==> src/rtl/nibble_cpu_p_pkg.sv <==
// Shared opcodes, FSM state encodings and instruction-length predicate for nibble_cpu_p.
package nibble_cpu_p_pkg;

    typedef enum logic [1:0] {
        ST_FETCH      = 2'd0,
        ST_FETCH_ADDR = 2'd1,
        ST_EXEC       = 2'd2,
        ST_HALT       = 2'd3
    } state_t;

    localparam logic [3:0] OP_JC    = 4'h0;
    localparam logic [3:0] OP_JNC   = 4'h1;
    localparam logic [3:0] OP_CMPI  = 4'h2;
    localparam logic [3:0] OP_CMPM  = 4'h3;
    localparam logic [3:0] OP_LIT   = 4'h4;
    localparam logic [3:0] OP_IO    = 4'h5;
    localparam logic [3:0] OP_LD    = 4'h6;
    localparam logic [3:0] OP_ST    = 4'h7;
    localparam logic [3:0] OP_JZ    = 4'h8;
    localparam logic [3:0] OP_JNZ   = 4'h9;
    localparam logic [3:0] OP_ADDI  = 4'hA;
    localparam logic [3:0] OP_ADDM  = 4'hB;
    localparam logic [3:0] OP_JMP   = 4'hC;
    localparam logic [3:0] OP_NANDI = 4'hD;
    localparam logic [3:0] OP_CALL  = 4'hE;
    localparam logic [3:0] OP_RET   = 4'hF;

    // Opcodes carrying an address in a second program word.
    function automatic logic is_two_word(input logic [3:0] op);
        case (op)
            OP_JC, OP_JNC, OP_CMPM, OP_LD, OP_ST,
            OP_JZ, OP_JNZ, OP_ADDM, OP_JMP, OP_CALL: return 1'b1;
            default:                                 return 1'b0;
        endcase
    endfunction

endpackage

==> src/rtl/nibble_cpu_p_call_stack.sv <==
// Return-address LIFO: push writes top, pop drops it; dout shows top combinationally.
// Pointer saturates (never wraps); callers must not push when full or pop when empty.
module call_stack #(
    parameter int ADDR_W      = 12,
    parameter int STACK_DEPTH = 4
) (
    input  logic              clock,
    input  logic              reset,
    input  logic              push,
    input  logic              pop,
    input  logic [ADDR_W-1:0] din,
    output logic [ADDR_W-1:0] dout,
    output logic              full,
    output logic              empty
);
    localparam int SP_W = $clog2(STACK_DEPTH + 1);
    localparam int IX_W = (STACK_DEPTH > 1) ? $clog2(STACK_DEPTH) : 1;

    logic [ADDR_W-1:0] mem [STACK_DEPTH];
    logic [SP_W-1:0]   sp;
    logic [SP_W-1:0]   sp_dec;

    assign sp_dec = sp - SP_W'(1);
    assign dout   = mem[sp_dec[IX_W-1:0]];
    assign full   = (sp == SP_W'(STACK_DEPTH));
    assign empty  = (sp == '0);

    always_ff @(posedge clock or posedge reset) begin
        if (reset) begin
            sp <= '0;
        end else if (push && !full) begin
            sp <= sp + SP_W'(1);
        end else if (pop && !empty) begin
            sp <= sp_dec;
        end
    end

    // Entries are not cleared: only the pointer defines validity.
    always_ff @(posedge clock) begin
        if (push && !full) begin
            mem[sp[IX_W-1:0]] <= din;
        end
    end

endmodule

==> src/rtl/nibble_cpu_p.sv <==
// Multi-cycle accumulator CPU: 2 cycles per 1-word instruction, 3 per 2-word instruction.
// No backpressure: ROM/RAM are combinational; a stack error parks the core in HALT until reset.
module nibble_cpu_p
    import nibble_cpu_p_pkg::*;
#(
    parameter int DATA_W      = 4,
    parameter int PW          = DATA_W + 4,
    parameter int ADDR_W      = 12,
    parameter int STACK_DEPTH = 4
) (
    input  logic              clock,
    input  logic              reset,
    output logic [ADDR_W-1:0] prog_addr,
    input  logic [PW-1:0]     prog_data,
    output logic [ADDR_W-1:0] ram_addr,
    output logic [DATA_W-1:0] ram_wdata,
    output logic              ram_we,
    input  logic [DATA_W-1:0] ram_rdata,
    input  logic [DATA_W-1:0] pushbuttons,
    output logic [DATA_W-1:0] ff_out,
    output logic [DATA_W-1:0] accu,
    output logic [ADDR_W-1:0] pc,
    output logic              c_flag,
    output logic              z_flag,
    output logic [1:0]        phase,
    output logic              halted,
    output logic              stack_err
);
    state_t              state, state_nxt;
    logic [3:0]          instr, instr_nxt;
    logic [DATA_W-1:0]   oprnd, oprnd_nxt;
    logic [PW-1:0]       addr_lo, addr_lo_nxt;
    logic [ADDR_W-1:0]   pc_nxt, ea, stk_dout;
    logic [DATA_W-1:0]   accu_nxt, ff_nxt, alu_b;
    logic                c_nxt, z_nxt, err_nxt;
    logic                push, pop, stk_full, stk_empty;
    logic [DATA_W+1:0]   alu_out;
    logic [DATA_W+PW-1:0] ea_full;

    // Returns {carry, zero, result}; non-ALU opcodes pass A and the old flags through.
    function automatic logic [DATA_W+1:0] alu(input logic [3:0] op, input logic [DATA_W-1:0] a,
                                              input logic [DATA_W-1:0] b, input logic c_in,
                                              input logic z_in);
        logic [DATA_W:0]   sum;
        logic [DATA_W-1:0] r;
        case (op)
            OP_ADDI, OP_ADDM: begin
                sum = {1'b0, a} + {1'b0, b};
                return {sum[DATA_W], (sum[DATA_W-1:0] == '0), sum[DATA_W-1:0]};
            end
            OP_CMPI, OP_CMPM: begin
                sum = {1'b0, a} + {1'b0, ~b} + (DATA_W+1)'(1);
                return {sum[DATA_W], (sum[DATA_W-1:0] == '0), a};
            end
            OP_NANDI: begin
                r = ~(a & b);
                return {1'b0, (r == '0), r};
            end
            default: return {c_in, z_in, a};
        endcase
    endfunction

    assign ea_full   = {oprnd, addr_lo};
    assign ea        = ea_full[ADDR_W-1:0];
    assign alu_b     = (instr == OP_CMPM || instr == OP_ADDM) ? ram_rdata : oprnd;
    assign alu_out   = alu(instr, accu, alu_b, c_flag, z_flag);
    assign prog_addr = pc;
    assign ram_addr  = (state == ST_EXEC) ? ea : '0;
    assign ram_we    = (state == ST_EXEC) && (instr == OP_ST);
    assign ram_wdata = accu;
    assign phase     = state;
    assign halted    = (state == ST_HALT);

    call_stack #(
        .ADDR_W      (ADDR_W),
        .STACK_DEPTH (STACK_DEPTH)
    ) u_stack (
        .clock (clock),
        .reset (reset),
        .push  (push),
        .pop   (pop),
        .din   (pc),
        .dout  (stk_dout),
        .full  (stk_full),
        .empty (stk_empty)
    );

    always_comb begin
        state_nxt   = state;
        instr_nxt   = instr;
        oprnd_nxt   = oprnd;
        addr_lo_nxt = addr_lo;
        pc_nxt      = pc;
        accu_nxt    = accu;
        c_nxt       = c_flag;
        z_nxt       = z_flag;
        ff_nxt      = ff_out;
        err_nxt     = stack_err;
        push        = 1'b0;
        pop         = 1'b0;
        case (state)
            ST_FETCH: begin
                instr_nxt = prog_data[PW-1:DATA_W];
                oprnd_nxt = prog_data[DATA_W-1:0];
                pc_nxt    = pc + ADDR_W'(1);
                state_nxt = is_two_word(prog_data[PW-1:DATA_W]) ? ST_FETCH_ADDR : ST_EXEC;
            end
            ST_FETCH_ADDR: begin
                addr_lo_nxt = prog_data;
                pc_nxt      = pc + ADDR_W'(1);
                state_nxt   = ST_EXEC;
            end
            ST_EXEC: begin
                state_nxt = ST_FETCH;
                {c_nxt, z_nxt, accu_nxt} = alu_out;
                case (instr)
                    OP_LIT: accu_nxt = oprnd;
                    OP_IO: begin
                        if (oprnd[0]) ff_nxt = accu;
                        else          accu_nxt = pushbuttons;
                    end
                    OP_LD:  accu_nxt = ram_rdata;
                    OP_JC:  if (c_flag)  pc_nxt = ea;
                    OP_JNC: if (!c_flag) pc_nxt = ea;
                    OP_JZ:  if (z_flag)  pc_nxt = ea;
                    OP_JNZ: if (!z_flag) pc_nxt = ea;
                    OP_JMP: pc_nxt = ea;
                    OP_CALL: begin
                        if (stk_full) begin
                            err_nxt   = 1'b1;
                            state_nxt = ST_HALT;
                        end else begin
                            push   = 1'b1;
                            pc_nxt = ea;
                        end
                    end
                    OP_RET: begin
                        if (stk_empty) begin
                            err_nxt   = 1'b1;
                            state_nxt = ST_HALT;
                        end else begin
                            pop    = 1'b1;
                            pc_nxt = stk_dout;
                        end
                    end
                    default: ;
                endcase
            end
            default: ;
        endcase
    end

    always_ff @(posedge clock or posedge reset) begin
        if (reset) begin
            state     <= ST_FETCH;
            instr     <= '0;
            oprnd     <= '0;
            addr_lo   <= '0;
            pc        <= '0;
            accu      <= '0;
            c_flag    <= 1'b0;
            z_flag    <= 1'b0;
            ff_out    <= '0;
            stack_err <= 1'b0;
        end else begin
            state     <= state_nxt;
            instr     <= instr_nxt;
            oprnd     <= oprnd_nxt;
            addr_lo   <= addr_lo_nxt;
            pc        <= pc_nxt;
            accu      <= accu_nxt;
            c_flag    <= c_nxt;
            z_flag    <= z_nxt;
            ff_out    <= ff_nxt;
            stack_err <= err_nxt;
        end
    end

endmodule

==> config.mk <==
export PLATFORM = asap7
export DESIGN_NAME = nibble_cpu_p
export DESIGN_NICKNAME = d
export VERILOG_FILES = /design/src/rtl/nibble_cpu_p_pkg.sv /design/src/rtl/nibble_cpu_p_call_stack.sv /design/src/rtl/nibble_cpu_p.sv
export SDC_FILE = /design/constraint.sdc
export NUM_CORES = 1
export LEC_CHECK = 0
export BUFFER_PORTS_ARGS = -buffer_cell BUFx3_ASAP7_75t_R
export CAP_MARGIN = 20
export CORE_UTILIZATION = 35
export CORNER = TC
export CTS_CLUSTER_DIAMETER = 15
export CTS_CLUSTER_SIZE = 25
export DETAILED_ROUTE_END_ITERATION = 8
export PLACE_DENSITY_LB_ADDON = 0.25
export SYNTH_ARGS = -nofsm -noshare
export SYNTH_HDL_FRONTEND = slang
export SYNTH_SLANG_ARGS = --single-unit
==> constraint.sdc <==
# times in ps, capacitances in fF
create_clock -name clock -period 530 [get_ports clock]
set_clock_uncertainty 10 [all_clocks]
set_input_delay 53 -clock clock [delete_from_list [all_inputs] [get_ports clock]]
set_output_delay 53 -clock clock [all_outputs]
set_load 1 [all_outputs]
==> run metrics, run 1 <==
Arr. time, crit path=534 ps; global-route wire length before repair=approximately 2900 µm; Via Count=approximately 6,100; fin. max-slew vios=0; RSZ-0062 raised after global routing=no; R2R Path End=accu[3]; Reg2Reg Depth=11; DIE AREA=297.8 µm²; cell chain of the critical path=NOR2x1, AO21x1, AO21x1, MAJx2, MAJx2, INVx1, FAx1, NOR2x1, AO221x1, AO22x1, AO221x1; Least-Margin Pin Slew=225.8 ps; post-synthesis cell type count=roughly 40; Max Cap Viol=0; DR top layer=M5; DR WL M3=roughly 940 µm; grt total ovfl=0; PD cells=about 16,000 nW/µm²; largest net degree at the start of global routing=45; clk sinks=92; leakage=72.06 nW; Die W=between 15 and 20 µm; antenna cells=0; M4 routed WL=about 150 µm; delay-heaviest family, CP=compound AO/OA/AOI/OAI gates; hold_sp=prog_data[2]; Final ANT Viol Nets=0; worst flop-to-flop path startpoint=instr[0]; WP buf/inv=1; DRT Pass-1 Iters=4; final core occ=around two fifths; slowest stage delay, CP=slightly below 90 ps; Req. time, crit path=586 ps; Fin Setup TNS=0 ps; WL/cell=2.198 µm; placer congestion estimate=roughly 0.55; global-route usage over all layers=approximately 7.6%; Max IR drop VDD=2.861 mV; endpoints failing setup=0; Mapped Cells=about 650; I/O pin total=73; worst reg2reg setup slack=52 ps; core area=230.2 µm²; Startpoint Class=register; Yosys top cell by area=DFFASRHQNx1; Final nets=approximately 760; Clock transition at path regs=roughly 32 ps; final hold vios=0; Non-Filler Instances=approximately 860; wl on M2=736 µm; Critical Path End Type=register; Buffers on Ports=72; CTS tree=done; outcome=completed; synth warn=1; Hold Crit Class=in2reg; vias in the first global route=around 5,600; Cell Area, Synth=81.47 µm²; Setup Buffers After CTS=0; # rows=56; fmax=between 2 and 2.5 GHz; share of the synthesized area in the top cell type=roughly a fifth; minimum clock period=around 480 ps; Root Buffer=BUFx4; clk buf depth=2; # DRC=0; DP HPWL=1379 µm; crit path kind=reg2reg; hold worst-path end=addr_lo[2]; Hold Crit Depth=3; Routed WL=1879 µm; Clk Latency, worst-skew pair=71 ps; Total Power=1.461 mW; vias per cell=roughly 7; placed insts=~830; Tcrit/Tclk final=90.15%; Initial Utilization=between 30% and 40%; Syn Area/Cell=between 0.1 and 0.15 µm²; Crit Path Max Fanout=9; Die H=17.26 µm; Seq/Total Area, Yosys=~38%; Synth area leaders=DFFASRHQNx1 (20%), DFFHQNx1 (17%), NAND2x1 (12%), OA21x2 (10%), OA211x2 (4.7%); total CTS buffers=9; #FFs+latches synth=around 90; initial DRC count=between 100 and 150; Layout area overhead=13.51%; share of cells above drive strength 1=a little under two fifths; H-tree Lvls=3; Slowest-stage cell, CP=DFFASRHQNx1; Slew headroom=around 29%
-- power breakdown --
part           internal (mW)  switching, mW  leakage [nW]
combinational          0.441          0.418          50.7
sequential             0.353          0.101          18.5
clock                 0.0644         0.0816          2.87
-- area by class of cell --
class	instances	area, µm²
fillers	1179	137.8
well taps	112	3.266
multi-input cells	431	43.46
inverters	71	3.164
clock inverters	5	0.7582
tie cells	44	1.925
clock buffers	11	1.560
flip-flops and latches	92	30.68
repair buffers	89	7.669
-- worst max-delay path by stage --
stage / start / end / slack, ps / cells past startpoint
finish: instr[0] / accu[3] / 52 / 11
global route: instr[0] / accu[3] / 41 / 11
CTS: instr[0] / accu[3] / 57 / 11
detailed placement: instr[0] / accu[3] / 60 / 11
global placement: instr[0] / accu[3] / 71 / 11
floorplan: instr[1] / accu[3] / 88 / 12
-- flip-flops by register name, summed over array words and instances, names as in the netlist --
register / flops
u_stack.sp: 3
c_flag: 1
addr_lo: 8
phase: 2
accu: 4
stack_err: 1
u_stack.mem: 48
pc: 12
oprnd: 4
z_flag: 1
ff_out: 4
instr: 4
-- cells in the final DEF (no fill, tap or decap), types with 7 or more instances in the layout --
| master | count |
|---|---|
| OA21x2 | 81 |
| BUFx4 | 9 |
| BUFx3 | 81 |
| DFFHQNx1 | 48 |
| BUFx2 | 8 |
| AND3x1 | 23 |
| AND4x1 | 9 |
| NAND2x1 | 109 |
| OA211x2 | 33 |
| AND2x2 | 16 |
| TIEHIx1 | 44 |
| OAI21x1 | 8 |
| DFFASRHQNx1 | 44 |
| NOR2x1 | 15 |
| OR3x1 | 34 |
| XNOR2x2 | 9 |
| OR2x2 | 7 |
| INVx1 | 67 |
| AO21x1 | 39 |
-- what timing repair did --
item | in CTS | in global routing
endpoints found under the hold margin | 16 | 0
hold buffers | 8 | 0
resized for setup | 0 | 0
-- stage by stage --
stage	hold slack [ps]	cell area (µm²)	setup slack, ps
after floorplan	46.11	83.35	87.72
after global placement	47.81	89.58	70.88
after detailed placement	48.79	89.58	60.33
after CTS	7.393	92.48	57.04
after global routing	4.587	92.48	41.04
final	7.884	92.48	52.19
-- Yosys cell counts (all sizes together) --
cell type  number
OA31            3
AO21           39
AND5            1
OA22            4
AO32            3
NOR3            1
AND4            9
OR3            34
NAND2         110
AO221           2
XOR2            3
OA33            1
OA211          33
DFFASRHQN      44
AO33            1
OR2             7
OA21           81
MAJ             4
NOR2           15
XNOR2           9
TIEHI           1
AND2           16
OR4             7
OAI21           8
AOI22           4
DFFHQN         48
BUF            53
AOI211          1
FA              3
OR5             1
INV            71
AND3           23
AOI21           6
AO22            1
OAI22           1
-- cells by family after synthesis --
family,after synthesis,synth area share [%]
fa+ha+maj,7,1.396
xor+xnor,12,2.362
other cells,1,0.05369
flops,92,37.65
compound gates,188,25.00
simple gates,224,24.59
buf+inv,124,8.948
-- layer usage --
layer  global-route usage [%]  vias up
M7                          0        -
M5                      1.792        0
M6                          0        0
M3                      15.69      348
M2                      17.34     3371
M4                      1.992       59
M1                          -     2304
-- worst min-delay path, cell delays in order --
cell	delay [ps]
BUFx2	15
BUFx3	17
OA21x2	22
Power figures use the tool's default switching activity.
==> run 2: changes to the inputs <==
--- a/config.mk
+++ b/config.mk
@@ -5,14 +5,15 @@
 export SDC_FILE = /design/constraint.sdc
 export NUM_CORES = 1
 export LEC_CHECK = 0
+export ABC_AREA = 1
 export BUFFER_PORTS_ARGS = -buffer_cell BUFx3_ASAP7_75t_R
 export CAP_MARGIN = 20
 export CORE_UTILIZATION = 35
 export CORNER = TC
 export CTS_CLUSTER_DIAMETER = 15
-export CTS_CLUSTER_SIZE = 25
+export CTS_CLUSTER_SIZE = 12
 export DETAILED_ROUTE_END_ITERATION = 8
-export PLACE_DENSITY_LB_ADDON = 0.25
+export PLACE_DENSITY = 0.66
 export SYNTH_ARGS = -nofsm -noshare
 export SYNTH_HDL_FRONTEND = slang
 export SYNTH_SLANG_ARGS = --single-unit
==> run metrics, run 2 <==
cell chain of the critical path=NOR2x2, NAND2x2, INVx2, NAND2x1, AND2x4, NOR2x1, INVx2, OAI21x1, AO21x1, FAx1, INVx1, OR3x1, AOI21x1, OAI21x1, AOI21x1; clk sinks=92 (unchanged); Primary FF master, synth=DFFHQNx1; DRT Pass-1 Iters=3 (-1); Setup Buffers After CTS=0 (unchanged); core area=230.2 µm² (unchanged); Die W=17.31 µm (+0.28%); Layout area overhead=14.01%; fin. max-slew vios=0 (unchanged); post-synthesis cell type count=39 (-4.9%); initial DRC count=107 (-21%); max reg flops=48 (unchanged); Fin Setup TNS=0 ps (unchanged); Root Buffer=BUFx4; Mapped Cells=671 (+3.5%); grt total ovfl=0 (unchanged); final hold vios=0 (unchanged); Seq/Total Area, Yosys=37.41% (-0.24 points); slowest stage delay, CP=97 ps (+9 ps); Crit Path Max Fanout=8 (-1); Initial Utilization=35.61% (+0.23 points); clk buf depth=2 (unchanged); commonest cells after routing, fill and taps aside=AO21x1 (99), NOR2x1 (96), INVx1 (84); Post-DP Area=89.96 µm² (+0.42%); share of the synthesized area in the top cell type=20.34% (-0.13 points); global-route wire length before repair=2791 µm (-4.3%); synth warn=1 (unchanged); leakage=69.73 nW (-3.2%); vias per cell=6.617 (-7.0%); Commonest cells post-synth=AO21x1 (99), NOR2x1 (96), INVx1 (85); Compound-Gate Fraction of Synth Area=22.78% (-2.2 points); Clock transition at path regs=34 ps (+2 ps); Max Cap Viol=0 (unchanged); vias in the first global route=5,420 (-2.9%); Hold WS=3.665 ps (-4.220 ps); crit path kind=reg2reg; area share of fa/ha/maj cells after synthesis=0.9068% (-0.49 points); Final ANT Viol Nets=0 (unchanged); total CTS buffers=9 (unchanged); Via Count=5,836 (-4.0%); post-synthesis simple-gate area fraction=28.17% (+3.6 points); endpoints failing setup=0 (unchanged); Clk Latency, worst-skew pair=71 ps (about the same); Synth area leaders=DFFASRHQNx1 (20%), DFFHQNx1 (17%), AO21x1 (11%), NOR2x1 (10%), NAND2x1 (5.4%); Yosys top cell by area=DFFASRHQNx1; DP HPWL=1308 µm (-5.2%); fmax=2.197 GHz (+5.0%); Routed WL=1725 µm (-8.2%); Least-Margin Pin Slew=217.7 ps (-8.036 ps); outcome=completed; Cell Area, Synth=82.00 µm² (+0.64%); Req. time, crit path=571 ps (-15 ps); largest net degree at the start of global routing=45 (unchanged); Tcrit/Tclk final=85.88% (-4.3 points); commonest non-fill, non-tap cell in the layout=AO21x1; Slowest-stage cell, CP=DFFASRHQNx1; Hold Crit Class=in2reg; RSZ-0062 raised after global routing=no; Async SR Flop Fraction=47.83% (unchanged); #FFs+latches synth=92 (unchanged); placer congestion estimate=0.5615 (+1.6%); CTS tree=done; Setup WS pre-CTS=82.39 ps (+22.06 ps); Die H=17.31 µm (+0.28%); most common cell in the netlist=AO21x1; Arr. time, crit path=497 ps (-38 ps); Buffers on Ports=72 (unchanged); H-tree Lvls=3 (unchanged); share of cells above drive strength 1=22.73% (-14 points); DIE AREA=299.5 µm² (+0.57%); antenna cells=0 (unchanged); Worst Slack Setup Final=74.84 ps (+22.65 ps); # rows=56 (unchanged); post-synthesis xor/xnor area fraction=0.7824% (-1.6 points); Critical Path End Type=register; PD cells=14,350 nW/µm² (-9.1%); minimum clock period=455.2 ps (-22.65 ps); Final nets=786 (+3.6%); Slew headroom=31.95% (+2.5 points); Syn Area/Cell=0.1222 µm² (-2.8%); WL/cell=1.956 µm (-11%); Max IR drop VDD=3.180 mV (+11%); # DRC=0 (unchanged); main combinational cell family by area after synthesis=simple AND/OR/NAND/NOR gates; global-route usage over all layers=7.219% (-0.35 points); post-route cell area=93.49 µm² (+1.1%); Startpoint Class=register; I/O pin total=73 (unchanged)
==> run 2: final timing paths <==
check,startpoint,end,slack [ps],depth (start not counted)
max,instr[0],z_flag,75,15
min,prog_data[3],oprnd[3],4,3
max reg2reg,instr[0],z_flag,75,15
min reg2reg,stack_err,stack_err,48,1
max in group asynchronous,reset,pc[7],448,2
min in group asynchronous,reset,ff_out[1],14,2
==> run 2: kinds of logic after synthesis <==
kind of cell | after synthesis
simple gates | 249
compound gates | 182
buf+inv | 139
flops | 92
xor+xnor | 4
fa+ha+maj | 4
other cells | 1
==> run 2: routing by layer <==
| layer | global-route usage [%] | part of all wire (%) | wire length [µm] |
|---|---|---|---|
| M5 | 1.705 | 2.8 | 48 |
| M2 | 16.95 | 40 | 693 |
| M3 | 14.59 | 50 | 859 |
| M6 | 0 | 0 | 0 |
| M4 | 1.933 | 7.2 | 124 |
| M7 | 0 | 0 | 0 |
==> run 2: repair_timing <==
| item | in CTS | in global routing |
|---|---|---|
| gates resized for setup | 0 | 0 |
| hold buffers | 8 | 1 |
| hold endpoints to repair | 11 | 1 |
==> run 2: layout make-up <==
class                      instances  area [µm²]
inverter                          94       4.287
clock buffer                       9      0.9185
timing repair buffer              85       7.305
sequential                        92       30.68
tap                              112       3.266
multi-input combinational        439       43.16
clock inverter                     7       1.954
tie                               44       1.925
fill                            1195       136.8
==> run 2: per-stage QoR <==
step                power, mW  util [%]  std cells
detailed placement      1.219     39.07        857
global route            1.403     40.60        882
CTS                     1.351     40.57        881
global placement        1.215     39.07        857
floorplan               1.084         -        714
finish                  1.342     40.60        882
==> run 2: critical path: cells and delay by family (launching register included) <==
family | cells | cell delay [ps]
compound gates | 5 | 78
fa+ha+maj | 1 | 37
buf+inv | 3 | 51
flops | 1 | 97
simple gates | 6 | 160
==> run 2: power by group <==
group | switching (mW) | internal [mW]
combinational | 0.428 | 0.351
clock | 0.0911 | 0.0436
sequential | 0.0871 | 0.341
==> run 3: changes to the inputs <==
--- a/config.mk
+++ b/config.mk
@@ -5,7 +5,7 @@
 export SDC_FILE = /design/constraint.sdc
 export NUM_CORES = 1
 export LEC_CHECK = 0
-export ABC_AREA = 1
+export ABC_AREA = 0
 export BUFFER_PORTS_ARGS = -buffer_cell BUFx3_ASAP7_75t_R
 export CAP_MARGIN = 20
 export CORE_UTILIZATION = 35
==> run metrics, run 3 (synthesis results as in run 1) <==
Worst Slack Setup Final=70.37 ps (-4.470 ps); clk sinks=92 (unchanged); Least-Margin Pin Slew=220.9 ps (+3.143 ps); Layout area overhead=13.55%; Setup Buffers After CTS=0 (unchanged); Buffers on Ports=72 (unchanged); worst flop-to-flop path startpoint=instr[0]; Via Count=6,012 (+3.0%); Tcrit/Tclk final=86.72% (+0.84 points); Final ANT Viol Nets=0 (unchanged); clk buf depth=2 (unchanged); hold_sp=prog_data[2]; RSZ-0062 raised after global routing=no; worst reg2reg setup slack=70 ps (-4 ps); core area=230.2 µm² (unchanged); Critical Path End Type=register; DP HPWL=1306 µm (-0.15%); # rows=56 (unchanged); Crit Path Max Fanout=7 (-1); Max Cap Viol=0 (unchanged); share of cells above drive strength 1=36.91% (+14 points); H-tree Lvls=3 (unchanged); crit path kind=reg2reg; Startpoint Class=register; I/O pin total=73 (unchanged); outcome=completed; # DRC=0 (unchanged); Routed WL=1802 µm (+4.5%); Post-CTS Hold Fix Bufs=8 (unchanged); Req. time, crit path=582 ps (+11 ps); Slew headroom=30.97% (-0.98 points); Clock transition at path regs=28 ps (-6 ps); Clk Latency, worst-skew pair=68 ps (-3 ps); final hold vios=0 (unchanged); post_cts resized=0 (unchanged); Fin Setup TNS=0 ps (unchanged); Die W=17.26 µm (-0.28%); grt total ovfl=0 (unchanged); Hold Crit Depth=3 (unchanged); total CTS buffers=9 (unchanged); Arr. time, crit path=512 ps (+16 ps); largest net degree at the start of global routing=45 (unchanged); area taken by multi-input logic gates=43.46 µm² (+0.71%); fill count=1,185 (-0.84%); PD cells=15,640 nW/µm² (+9.0%); endpoints failing setup=0 (unchanged); Final nets=761 (-3.2%); minimum clock period=459.6 ps (+4.470 ps); initial DRC count=178 (+66%); placer congestion estimate=0.5686 (+1.3%); Reg2Reg Depth=11 (-4); DRT Pass-1 Iters=4 (+1); leakage=71.92 nW (+3.1%); commonest non-fill, non-tap cell in the layout=NAND2x1; fmax=2.176 GHz (-0.97%); Hold Crit Class=in2reg; fin. max-slew vios=0 (unchanged); Root Buffer=BUFx4; vias per cell=7.015 (+6.0%); CTS tree=done; commonest cells after routing, fill and taps aside=NAND2x1 (109), BUFx3 (83), OA21x2 (81); Max IR drop VDD=3.410 mV (+7.2%); WL/cell=2.103 µm (+7.5%); vias in the first global route=5,335 (-1.6%); Total Power=1.447 mW (+7.8%); Die H=17.26 µm (-0.28%); Setup WS pre-CTS=78.04 ps (-4.349 ps); max reg flops=48 (unchanged); global-route usage over all layers=7.261% (+0.042 points); R2R Path End=accu[3]; FF/Latch Area=30.68 µm² (unchanged); DIE AREA=297.8 µm² (-0.57%); antenna cells=0 (unchanged); Initial Utilization=35.39% (-0.23 points); global-route wire length before repair=2778 µm (-0.47%); hold worst-path end=oprnd[2]
-- run 3: cell count changes in the layout (fill, tap and decap cells not counted), moves of 7 or more --
cell and delta:
NOR2x2 -7, XNOR2x2 +9, OA21x2 +68, NAND2x1 +58, AOI21x1 -14, NOR2x1 -81
OAI21x1 -13, AO21x1 -60, BUFx3 +7, OR2x2 +7, OA211x2 +28, INVx1 -17
-- run 3: worst max-delay path: stages (launching register included) --
cell	delay [ps]
DFFASRHQNx1	79
OR2x2	41
OR3x1	39
AO21x1	41
MAJx2	36
MAJx2	28
INVx1	13
FAx1	55
NOR2x1	21
AO221x1	35
AO22x1	28
AO221x1	28
-- run 3: layer usage --
layer / track usage (%) / up-vias / wire length [µm]
M7: 0 / - / 0
M3: 13.76 / 385 / 848
M6: 0 / 0 / 0
M1: - / 2307 / -
M4: 2.162 / 53 / 170
M2: 17.99 / 3267 / 740
M5: 1.698 / 0 / 43
-- run 3: metrics by stage --
stage / cells / cell area (µm²) / util, % / hold WS, ps
2_1_floorplan: 691 / 83.35 / - / 46.11
3_3_place_gp: 833 / 89.75 / 38.98 / 47.86
3_5_place_dp: 833 / 89.75 / 38.98 / 48.40
4_1_cts: 857 / 92.51 / 40.18 / 9.718
5_1_grt: 857 / 92.51 / 40.18 / 8.400
6_report: 857 / 92.51 / 40.18 / 12.54
-- run 3: how the worst max path moves through the flow --
stage | startpoint | to | slack [ps] | cells after the start
after floorplan | instr[1] | accu[3] | 88 | 12
after global placement | instr[0] | accu[3] | 84 | 11
after detailed placement | instr[0] | accu[3] | 78 | 11
after CTS | instr[0] | accu[3] | 75 | 11
after global routing | instr[0] | accu[3] | 64 | 11
final | instr[0] | accu[3] | 70 | 11
-- run 3: where the power goes --
part           switching (mW)  internal (mW)  total (mW)  leakage, nW
clock                  0.0776         0.0586       0.136         2.51
combinational           0.420          0.444       0.864         50.9
sequential             0.0937          0.353       0.447         18.5
total                   0.591          0.856        1.45         71.9
-- run 3: area by class of cell --
type / count / share of cell area, %
Multi-Input combinational cell: 431 / 46.98
Sequential cell: 92 / 33.16
Timing Repair Buffer: 91 / 8.479
Tap cell: 112 / 3.530
Inverter: 71 / 3.420
Tie cell: 44 / 2.080
Clock buffer: 11 / 1.592
Clock inverter: 5 / 0.7565
